### config.mk
export PLATFORM = ihp-sg13g2
export DESIGN_NAME = cell_state_updater
export DESIGN_NICKNAME = d
export VERILOG_FILES = /design/src/rtl/cell_state_updater.sv
export SDC_FILE = /design/constraint.sdc
export NUM_CORES = 1
export LEC_CHECK = 0
export CAP_MARGIN = 0
export CORE_ASPECT_RATIO = 0.6
export CORE_MARGIN = 22
export CORE_UTILIZATION = 34
export CTS_CLUSTER_DIAMETER = 120
export DETAILED_ROUTE_END_ITERATION = 10
export DONT_BUFFER_PORTS = 1
export PLACE_DENSITY = 0.56
export SLEW_MARGIN = 20
export SYNTH_ARGS = -nofsm -noshare
export SYNTH_HDL_FRONTEND = slang
export SYNTH_SLANG_ARGS = --single-unit
### constraint.sdc
create_clock -name clk -period 3.05 [get_ports clk]
set_input_delay 0.61 -clock clk [delete_from_list [all_inputs] [get_ports clk]]
set_output_delay 0.61 -clock clk [all_outputs]
set_load 0.005 [all_outputs]
### src/rtl/cell_state_updater.sv
// Cell-state updater: c_t = f*c_prev + i*g for each element of a vector.
// Products arrive from an upstream multiplier in pairs (f*c_prev then i*g).
// Each product is rounded, rescaled and saturated from the product Q-format
// back to the state Q-format. The two halves are then summed and saturated again.
// Outputs are registered; busy is decoded straight from the state register.
module cell_state_updater #(
  parameter int DATA_WIDTH   = 16,
  parameter int OUTPUT_WIDTH = 32,
  parameter int FRAC_BITS    = 8,
  parameter int NUM_UNITS    = 64
) (
  input  logic                               clk,
  input  logic                               reset,
  input  logic                               start,
  input  logic                               prod_done,
  input  logic signed [OUTPUT_WIDTH-1:0]     prod,
  output logic signed [DATA_WIDTH-1:0]       c_out,
  output logic                               c_valid,
  output logic [$clog2(NUM_UNITS)-1:0]       c_index,
  output logic                               busy,
  output logic                               done,
  output logic                               overflow
);

  localparam int IDX_W = $clog2(NUM_UNITS);
  localparam int DW    = DATA_WIDTH;
  localparam int OW    = OUTPUT_WIDTH;

  // Rounding constant and saturation bounds, all at the widened rescale width.
  localparam logic signed [OW:0] ROUND = {{OW{1'b0}}, 1'b1} << (FRAC_BITS - 1);
  localparam logic signed [OW:0] MAX_R = {{(OW-DW+2){1'b0}}, {(DW-1){1'b1}}};
  localparam logic signed [OW:0] MIN_R = {{(OW-DW+2){1'b1}}, {(DW-1){1'b0}}};
  localparam logic signed [DW-1:0] MAX_D = {1'b0, {(DW-1){1'b1}}};
  localparam logic signed [DW-1:0] MIN_D = {1'b1, {(DW-1){1'b0}}};
  localparam logic [IDX_W-1:0] LAST_IDX = IDX_W'(NUM_UNITS - 1);

  typedef enum logic [1:0] {
    IDLE   = 2'd0,
    ACC_FC = 2'd1,
    ACC_IG = 2'd2,
    FINISH = 2'd3
  } state_t;

  // Round-half-up then arithmetic shift; one extra bit keeps the add from wrapping.
  function automatic logic signed [OW:0] rescale(input logic signed [OW-1:0] p);
    logic signed [OW:0] ext;
    ext = {p[OW-1], p} + ROUND;
    return ext >>> FRAC_BITS;
  endfunction

  // True when a rescaled product does not fit the state width.
  function automatic logic r_out_of_range(input logic signed [OW:0] v);
    return (v > MAX_R) || (v < MIN_R);
  endfunction

  // Clamp a rescaled product to the state width.
  function automatic logic signed [DW-1:0] clamp_r(input logic signed [OW:0] v);
    logic signed [DW-1:0] res;
    if (v > MAX_R) begin
      res = MAX_D;
    end else if (v < MIN_R) begin
      res = MIN_D;
    end else begin
      res = v[DW-1:0];
    end
    return res;
  endfunction

  // A DW+1 bit sum overflowed when its top two bits disagree.
  function automatic logic s_out_of_range(input logic signed [DW:0] s);
    return s[DW] != s[DW-1];
  endfunction

  // Clamp a DW+1 bit sum to the state width.
  function automatic logic signed [DW-1:0] clamp_s(input logic signed [DW:0] s);
    logic signed [DW-1:0] res;
    if (s[DW] != s[DW-1]) begin
      res = s[DW] ? MIN_D : MAX_D;
    end else begin
      res = s[DW-1:0];
    end
    return res;
  endfunction

  state_t                state, state_n;
  logic signed [DW-1:0]  r_fc, r_fc_n;
  logic [IDX_W-1:0]      idx, idx_n;
  logic signed [DW-1:0]  c_out_n;
  logic [IDX_W-1:0]      c_index_n;
  logic                  c_valid_n;
  logic                  done_n;
  logic                  overflow_n;

  logic signed [OW:0]    r_now;
  logic signed [DW-1:0]  r_sat;
  logic                  r_ovf;
  logic signed [DW:0]    sum;
  logic signed [DW-1:0]  sum_sat;
  logic                  sum_ovf;

  // Datapath: rescale the incoming product and form the saturated pair sum.
  always_comb begin
    r_now   = rescale(prod);
    r_sat   = clamp_r(r_now);
    r_ovf   = r_out_of_range(r_now);
    sum     = {r_fc[DW-1], r_fc} + {r_sat[DW-1], r_sat};
    sum_sat = clamp_s(sum);
    sum_ovf = s_out_of_range(sum);
  end

  // Next-state and next-output decode; every value holds unless updated.
  always_comb begin
    state_n    = state;
    r_fc_n     = r_fc;
    idx_n      = idx;
    c_out_n    = c_out;
    c_index_n  = c_index;
    c_valid_n  = 1'b0;
    done_n     = 1'b0;
    overflow_n = overflow;
    case (state)
      IDLE: begin
        if (start) begin
          state_n    = ACC_FC;
          idx_n      = '0;
          overflow_n = 1'b0;
        end else begin
          state_n = IDLE;
        end
      end
      ACC_FC: begin
        if (prod_done) begin
          r_fc_n     = r_sat;
          overflow_n = overflow | r_ovf;
          state_n    = ACC_IG;
        end else begin
          state_n = ACC_FC;
        end
      end
      ACC_IG: begin
        if (prod_done) begin
          c_out_n    = sum_sat;
          c_index_n  = idx;
          c_valid_n  = 1'b1;
          overflow_n = overflow | r_ovf | sum_ovf;
          if (idx == LAST_IDX) begin
            state_n = FINISH;
          end else begin
            idx_n   = idx + IDX_W'(1);
            state_n = ACC_FC;
          end
        end else begin
          state_n = ACC_IG;
        end
      end
      FINISH: begin
        done_n  = 1'b1;
        state_n = IDLE;
      end
      default: begin
        state_n = IDLE;
      end
    endcase
  end

  // State register.
  always_ff @(posedge clk or posedge reset) begin
    if (reset) begin
      state <= IDLE;
    end else begin
      state <= state_n;
    end
  end

  // Registered datapath and output flags.
  always_ff @(posedge clk or posedge reset) begin
    if (reset) begin
      r_fc     <= '0;
      idx      <= '0;
      c_out    <= '0;
      c_index  <= '0;
      c_valid  <= 1'b0;
      done     <= 1'b0;
      overflow <= 1'b0;
    end else begin
      r_fc     <= r_fc_n;
      idx      <= idx_n;
      c_out    <= c_out_n;
      c_index  <= c_index_n;
      c_valid  <= c_valid_n;
      done     <= done_n;
      overflow <= overflow_n;
    end
  end

  assign busy = (state != IDLE);

endmodule
==> run_summary.xml, run 1 <==
<?xml version="1.0" encoding="UTF-8"?>
<metrics>
  <group name="power_and_ir_drop">
    <metric name="finalPower" unit="mW">2.69</metric>
    <metric name="cellPowerDensity" unit="nW/um2">373</metric>
    <metric name="max-vdd-ir-drop" unit="mV">8.66</metric>
    <metric name="power_leakage" unit="nW">780</metric>
  </group>
  <group name="detailed_routing">
    <metric name="antenna_left" unit="">0</metric>
    <metric name="route.detailed.vias_per_inst" unit="">6.59</metric>
    <metric name="wl" unit="mm">14.3</metric>
    <metric name="drc" unit="">0</metric>
    <metric name="routed-via-count" unit="">3561</metric>
    <metric name="detail_route.iter0.violations" unit="">150</metric>
    <metric name="drt-wirelength-per-cell" unit="um">26.5</metric>
    <metric name="firstDrtPassIters" unit="">4</metric>
  </group>
  <group name="layout">
    <metric name="final_layout_size_suffix_gt1_share" unit="%">3.52</metric>
    <metric name="stdcell_area" unit="um2">7210</metric>
    <metric name="ff_latch_area" unit="um2">2400</metric>
    <metric name="diode_count" unit="">0</metric>
    <metric name="finish.net_count" unit="">571</metric>
    <metric name="num-fill-cells" unit="">1270</metric>
    <metric name="multiInputGateArea" unit="um2">3910</metric>
    <metric name="post_layout_nonfiller_instances" unit="">540</metric>
    <metric name="syn_to_final_growth" unit="%">6.17</metric>
  </group>
  <group name="floorplanning">
    <metric name="die-area" unit="um2">34700</metric>
    <metric name="floorplan.io_pins" unit="">62</metric>
    <metric name="well_tap_count" unit="">0</metric>
    <metric name="dieHeight" unit="um">153</metric>
    <metric name="initial_utilization" unit="%">35.3</metric>
    <metric name="die_w" unit="um">226</metric>
    <metric name="core_area" unit="um2">19300</metric>
    <metric name="rows" unit="">28</metric>
  </group>
  <group name="cts">
    <metric name="cts_tree" unit="">built</metric>
    <metric name="h-tree-depth" unit="">3</metric>
    <metric name="clock_path_buffers" unit="">2</metric>
    <metric name="ctsResizeCount" unit="">0</metric>
    <metric name="cts_buffers" unit="">9</metric>
    <metric name="insertion_delay" unit="ns">0.17</metric>
    <metric name="clk_pin_slew_worst_paths" unit="ns">0.03</metric>
    <metric name="cts_setup_buffers" unit="">0</metric>
    <metric name="cts.sinks" unit="">49</metric>
    <metric name="clk_root_buffer_cell" unit="">sg13g2_buf_8</metric>
    <metric name="postCtsHoldBufs" unit="">0</metric>
  </group>
  <group name="global_route">
    <metric name="global_route_wire_length_before_repair" unit="mm">22.9</metric>
    <metric name="globalRouteOverflowTotal" unit="">0</metric>
    <metric name="first_global_vias" unit="">3659</metric>
    <metric name="grt_max_degree" unit="">14</metric>
    <metric name="grt_use_total" unit="%">5.57</metric>
    <metric name="initial_antenna_violation_count" unit="">0</metric>
  </group>
  <group name="sta">
    <metric name="timing.setup.tns" unit="ns">0</metric>
    <metric name="setup_slack" unit="ns">0.222</metric>
    <metric name="slew_headroom" unit="%">83.4</metric>
    <metric name="drv_fanout" unit="">0</metric>
    <metric name="fmax" unit="MHz">354</metric>
    <metric name="setup_repair_after_global_routing_missed_its_margin" unit="">false</metric>
    <metric name="timing.final.setup_violations" unit="">0</metric>
    <metric name="timing_max_transition_violations_final" unit="">0</metric>
    <metric name="hold_violations" unit="">0</metric>
    <metric name="finClkSkew" unit="ns">0.00305</metric>
    <metric name="timing.final.crit_share" unit="%">92.7</metric>
    <metric name="worstMarginPinSlew" unit="ns">0.417</metric>
    <metric name="final.min_clock_period" unit="ns">2.83</metric>
  </group>
  <group name="logic_synthesis">
    <metric name="post_synth.cell_area_avg" unit="um2">13.7</metric>
    <metric name="syn_area" unit="um2">6790</metric>
    <metric name="post_synth_main_area_contributors" unit="">sg13g2_dfrbpq_1, sg13g2_o21ai_1, sg13g2_nand2_1</metric>
    <metric name="ys_seq_area_share" unit="%">35.4</metric>
    <metric name="synth_seq_cells" unit="">49</metric>
    <metric name="synth_cell_types" unit="">33</metric>
    <metric name="mappedNetlistNets" unit="">530</metric>
    <metric name="post-synth-top-area-cell" unit="">sg13g2_dfrbpq_1</metric>
    <metric name="synth.top_cell.area_share" unit="%">35.4</metric>
    <metric name="postSynthCellCount" unit="">494</metric>
    <metric name="netlist_top_cells_count" unit="">sg13g2_o21ai_1, sg13g2_nand2_1, sg13g2_dfrbpq_1</metric>
    <metric name="synth_top_flop_cell" unit="">sg13g2_dfrbpq_1</metric>
    <metric name="post-synth-top-count-cell" unit="">sg13g2_o21ai_1</metric>
    <metric name="synth_warn" unit="">1</metric>
  </group>
  <group name="worst_setup_path">
    <metric name="worstSetupEndpointType" unit="">register</metric>
    <metric name="required_time_worst_endpoint" unit="ns">3.10</metric>
    <metric name="cp_common_cell" unit="">sg13g2_o21ai_1</metric>
    <metric name="worst_setup_path_start_kind" unit="">primary input</metric>
    <metric name="critPathKind" unit="">primary input to register</metric>
    <metric name="worst_ep_arrival_time" unit="ns">2.88</metric>
    <metric name="crit_path_max_fanout" unit="">8</metric>
    <metric name="critical-path-slowest-cell" unit="">sg13g2_nor4_2</metric>
    <metric name="timing.critical_path.slowest_cell_delay" unit="ns">0.26</metric>
    <metric name="cp_cell_sequence" unit="">nand4_1, buf_1, nor4_2, o21ai_1, buf_1, o21ai_1, nand2_1, and4_1, o21ai_1, a21oi_1, o21ai_1, buf_1, nand3_1, a21oi_2, buf_4, o21ai_1</metric>
  </group>
  <group name="placed_design">
    <metric name="gp_routability_congestion" unit="">0.492</metric>
    <metric name="detailed_place.area" unit="um2">6960</metric>
    <metric name="placed_cells" unit="">524</metric>
    <metric name="dp_hpwl" unit="mm">11.8</metric>
    <metric name="portBuffers" unit="">0</metric>
    <metric name="preCtsSetupSlack" unit="ns">0.0523</metric>
  </group>
  <group name="flow_run">
    <metric name="maxCapViolations" unit="">0</metric>
  </group>
  <group name="hold_path">
    <metric name="hold_path.class" unit="">register to register</metric>
  </group>
  <group name="outcome">
    <metric name="outcome" unit="">complete, no violations</metric>
  </group>
</metrics>
==> sequential cells by signal, indices dropped and copies added (netlist names) <==
name      count
c_out        16
r_fc         16
c_index       6
idx           6
state         2
c_valid       1
done          1
overflow      1
==> final cells by class <==
type | instances | area share (%)
Multi-Input combinational cell | 387 | 54.3
Sequential cell | 49 | 33.3
Timing Repair Buffer | 64 | 7.12
Clock buffer | 9 | 2.94
Inverter | 24 | 1.81
Clock inverter | 7 | 0.529
==> cell families (layout without fill, tap and decap cells) <==
family	after synthesis	after routing	share of synthesized area [%]
AO/OA/AOI/OAI	136	136	19.9
XOR/XNOR	30	30	6.41
buffers and inverters	58	104	7.00
flip-flops	49	49	35.4
multiplexers	15	15	4.01
AND/OR/NAND/NOR	206	206	27.3
==> final timing paths <==
check	endpoint	slack, ns	depth (start not counted)	startpoint
max	c_out[2]	0.22	16	prod[9]
min	r_fc[13]	0.29	2	r_fc[13]
max reg2reg	c_out[10]	0.95	15	r_fc[4]
min reg2reg	r_fc[13]	0.29	2	r_fc[13]
max in group asynchronous	c_index[4]	1.81	3	reset
min in group asynchronous	c_out[4]	0.71	1	reset
==> critical path: cells and delay by family <==
| family | cells | cell delay (ns) |
|---|---|---|
| AOI/OAI and AO/OA | 7 | 0.88 |
| buffers and inverters | 4 | 0.60 |
| and+or+nand+nor | 5 | 0.79 |
==> stage by stage <==
stage	hold slack [ns]	utilization [%]
after floorplan	0.271	-
after global placement	0.283	36.1
after detailed placement	0.288	36.1
after CTS	0.296	37.4
after global routing	0.309	37.4
final	0.294	37.4
==> power breakdown <==
part / switching [mW] / internal, mW
combinational: 0.572 / 0.442
clock: 0.165 / 0.224
sequential: 0.136 / 1.15
total: 0.873 / 1.82
==> routing by layer <==
metal,share of wire [%],wire [um],up-vias,global-route usage [%]
Metal3,47,6690,57,9.59
Metal1,-,-,1850,-
Metal5,0.042,6,-,0
Metal4,1.8,258,2,0.0638
Metal2,51,7340,1652,13.0
==> cells in the final DEF, fill, tap and decap left out, types with 21 or more instances in the layout <==
cell and n:
sg13g2_nor2_1 31, sg13g2_nand2_1 58, sg13g2_a21oi_1 32, sg13g2_inv_1 31, sg13g2_nand2b_1 21, sg13g2_buf_1 59, sg13g2_o21ai_1 73, sg13g2_nand3_1 23
sg13g2_dfrbpq_1 49, sg13g2_xnor2_1 24
(Power assumes the default switching activity.)
==> run 2: changes to the inputs <==
- CORE_MARGIN: 22 -> not set
- PLACE_DENSITY: 0.56 -> 0.46
==> run_summary.xml, run 2 (synthesized netlist as in run 1, its figures left out) <==
<?xml version="1.0" encoding="UTF-8"?>
<metrics>
  <group name="global_route">
    <metric name="grt_max_degree" unit="">14</metric>
    <metric name="globalRouteOverflowTotal" unit="">0</metric>
    <metric name="first_global_vias" unit="">3750</metric>
    <metric name="busiest_layer" unit="">Metal2</metric>
    <metric name="global_route_wire_length_before_repair" unit="mm">24.2</metric>
    <metric name="gr_util_metal2" unit="%">13.9</metric>
    <metric name="initial_antenna_violation_count" unit="">0</metric>
    <metric name="grt_use_metal4" unit="%">0</metric>
    <metric name="metal3_usage" unit="%">12.5</metric>
    <metric name="grt_use_total" unit="%">6.57</metric>
  </group>
  <group name="layout">
    <metric name="finalCoreUtilization" unit="%">38.2</metric>
    <metric name="num-fill-cells" unit="">1269</metric>
    <metric name="final_layout_size_suffix_gt1_share" unit="%">4.34</metric>
    <metric name="most-common-layout-cells" unit="">sg13g2_o21ai_1, sg13g2_buf_1, sg13g2_nand2_1</metric>
    <metric name="final_common_cell" unit="">sg13g2_o21ai_1</metric>
    <metric name="finish.net_count" unit="">584</metric>
    <metric name="diode_count" unit="">0</metric>
    <metric name="syn_to_final_growth" unit="%">8.44</metric>
    <metric name="registers_with_the_most_flip_flops" unit="">c_out (16), r_fc (16)</metric>
  </group>
  <group name="sta">
    <metric name="timing.final.crit_share" unit="%">90.9</metric>
    <metric name="drv_fanout" unit="">0</metric>
    <metric name="fmax" unit="MHz">361</metric>
    <metric name="setup_repair_after_global_routing_missed_its_margin" unit="">false</metric>
    <metric name="worstMarginPinSlew" unit="ns">0.402</metric>
    <metric name="final.min_clock_period" unit="ns">2.77</metric>
    <metric name="timing_max_transition_violations_final" unit="">0</metric>
    <metric name="timing.setup.tns" unit="ns">0</metric>
    <metric name="finClkSkew" unit="ns">0.00431</metric>
    <metric name="slew_headroom" unit="%">84.0</metric>
    <metric name="timing.final.setup_violations" unit="">0</metric>
    <metric name="hold_violations" unit="">0</metric>
  </group>
  <group name="hold_path">
    <metric name="hold_path.class" unit="">register to register</metric>
  </group>
  <group name="worst_setup_path">
    <metric name="cp_common_cell" unit="">sg13g2_buf_1</metric>
    <metric name="critPathKind" unit="">primary input to register</metric>
    <metric name="timing.critical_path.slowest_cell_delay" unit="ns">0.28</metric>
    <metric name="worst_ep_arrival_time" unit="ns">2.82</metric>
    <metric name="crit_path_max_fanout" unit="">6</metric>
    <metric name="worstSetupEndpointType" unit="">register</metric>
    <metric name="cp_cell_sequence" unit="">nand4_1, or4_1, buf_1, a21oi_2, buf_1, a21o_1, nand3_1, nand4_1, buf_1, a21oi_1, a221oi_1, o21ai_1, a221oi_1, buf_4, buf_1, o21ai_1, o21ai_1</metric>
    <metric name="required_time_worst_endpoint" unit="ns">3.10</metric>
    <metric name="worst_setup_path_start_kind" unit="">primary input</metric>
    <metric name="critical-path-slowest-cell" unit="">sg13g2_or4_1</metric>
  </group>
  <group name="power_and_ir_drop">
    <metric name="max-vdd-ir-drop" unit="mV">4.70</metric>
    <metric name="power_leakage" unit="nW">770</metric>
    <metric name="cellPowerDensity" unit="nW/um2">370</metric>
  </group>
  <group name="flow_run">
    <metric name="maxCapViolations" unit="">0</metric>
  </group>
  <group name="detailed_routing">
    <metric name="routed-via-count" unit="">3609</metric>
    <metric name="drt-wirelength-per-cell" unit="um">27.3</metric>
    <metric name="route.detailed.vias_per_inst" unit="">6.53</metric>
    <metric name="wl" unit="mm">15.1</metric>
    <metric name="drc" unit="">0</metric>
    <metric name="detail_route.iter0.violations" unit="">137</metric>
    <metric name="antenna_left" unit="">0</metric>
    <metric name="firstDrtPassIters" unit="">4</metric>
  </group>
  <group name="cts">
    <metric name="insertion_delay" unit="ns">0.18</metric>
    <metric name="clk_root_buffer_cell" unit="">sg13g2_buf_8</metric>
    <metric name="clk_pin_slew_worst_paths" unit="ns">0.03</metric>
    <metric name="cts_buffers" unit="">9</metric>
    <metric name="cts_tree" unit="">built</metric>
    <metric name="cts.sinks" unit="">49</metric>
    <metric name="clock_path_buffers" unit="">2</metric>
    <metric name="h-tree-depth" unit="">3</metric>
    <metric name="postCtsHoldBufs" unit="">0</metric>
  </group>
  <group name="floorplanning">
    <metric name="die_w" unit="um">217</metric>
    <metric name="dieHeight" unit="um">144</metric>
    <metric name="die-area" unit="um2">31400</metric>
    <metric name="rows" unit="">28</metric>
    <metric name="core_area" unit="um2">19300</metric>
    <metric name="floorplan.io_pins" unit="">62</metric>
    <metric name="initial_utilization" unit="%">35.3</metric>
    <metric name="well_tap_count" unit="">0</metric>
  </group>
  <group name="placed_design">
    <metric name="dp_hpwl" unit="mm">12.2</metric>
    <metric name="gp_routability_congestion" unit="">0.476</metric>
    <metric name="portBuffers" unit="">0</metric>
  </group>
  <group name="outcome">
    <metric name="outcome" unit="">complete, no violations</metric>
  </group>
</metrics>
## run 2: final cells by class
type	instances	area, um2	share of cell area [%]
multi-input cells	387	3910	53.2
flip-flops and latches	49	2400	32.6
repair buffers	77	668	9.07
clock buffers	9	212	2.88
inverters	24	131	1.77
clock inverters	7	38.1	0.517
## run 2: per-layer routing
layer	share of wire, %	wire length, um
Metal2	47	7040
Metal3	52	7880
Metal4	1.1	169
Metal5	0.053	8
## run 2: timing repair
action | in CTS | in global routing
gates resized for setup | 0 | 0
hold endpoints to repair | 0 | 0
setup buffers | 0 | 7
endpoints found under the setup margin | 0 | 16
## run 2: metrics by stage
step | cells | instance area (um2) | total power, mW | worst slack, ns | hold slack, ns
CTS | 546 | 7300 | 2.75 | 0.200 | 0.303
finish | 553 | 7360 | 2.73 | 0.277 | 0.299
global route | 553 | 7360 | 2.94 | 0.00367 | 0.334
detailed placement | 530 | 7050 | 2.34 | 0.0182 | 0.291
floorplan | 494 | 6790 | 2.05 | 0.207 | 0.271
global placement | 530 | 7050 | 2.32 | 0.0171 | 0.287
## run 2: path summary, 6_finish.rpt
kind                            cells after the start  slack (ns)  startpoint         to
worst min register to register                      2        0.30     r_fc[0]    r_fc[0]
worst max-delay path                               17        0.28    prod[13]  c_out[13]
min in group asynchronous                           1        0.70       reset   c_out[9]
max in group asynchronous                           3        1.81       reset   r_fc[14]
worst max register to register                     15        0.84     r_fc[4]  c_out[13]
worst min-delay path                                2        0.30     r_fc[0]    r_fc[0]
## run 2: worst max-delay path, delay by kind of cell
family          cells  cell delay (ns)
simple gates        4             0.67
buf+inv             5             0.61
compound gates      8             0.94
## run 2: report_power, final
group          internal (mW)  switching [mW]
Clock                  0.224           0.176
Combinational          0.461           0.589
Sequential              1.15           0.126
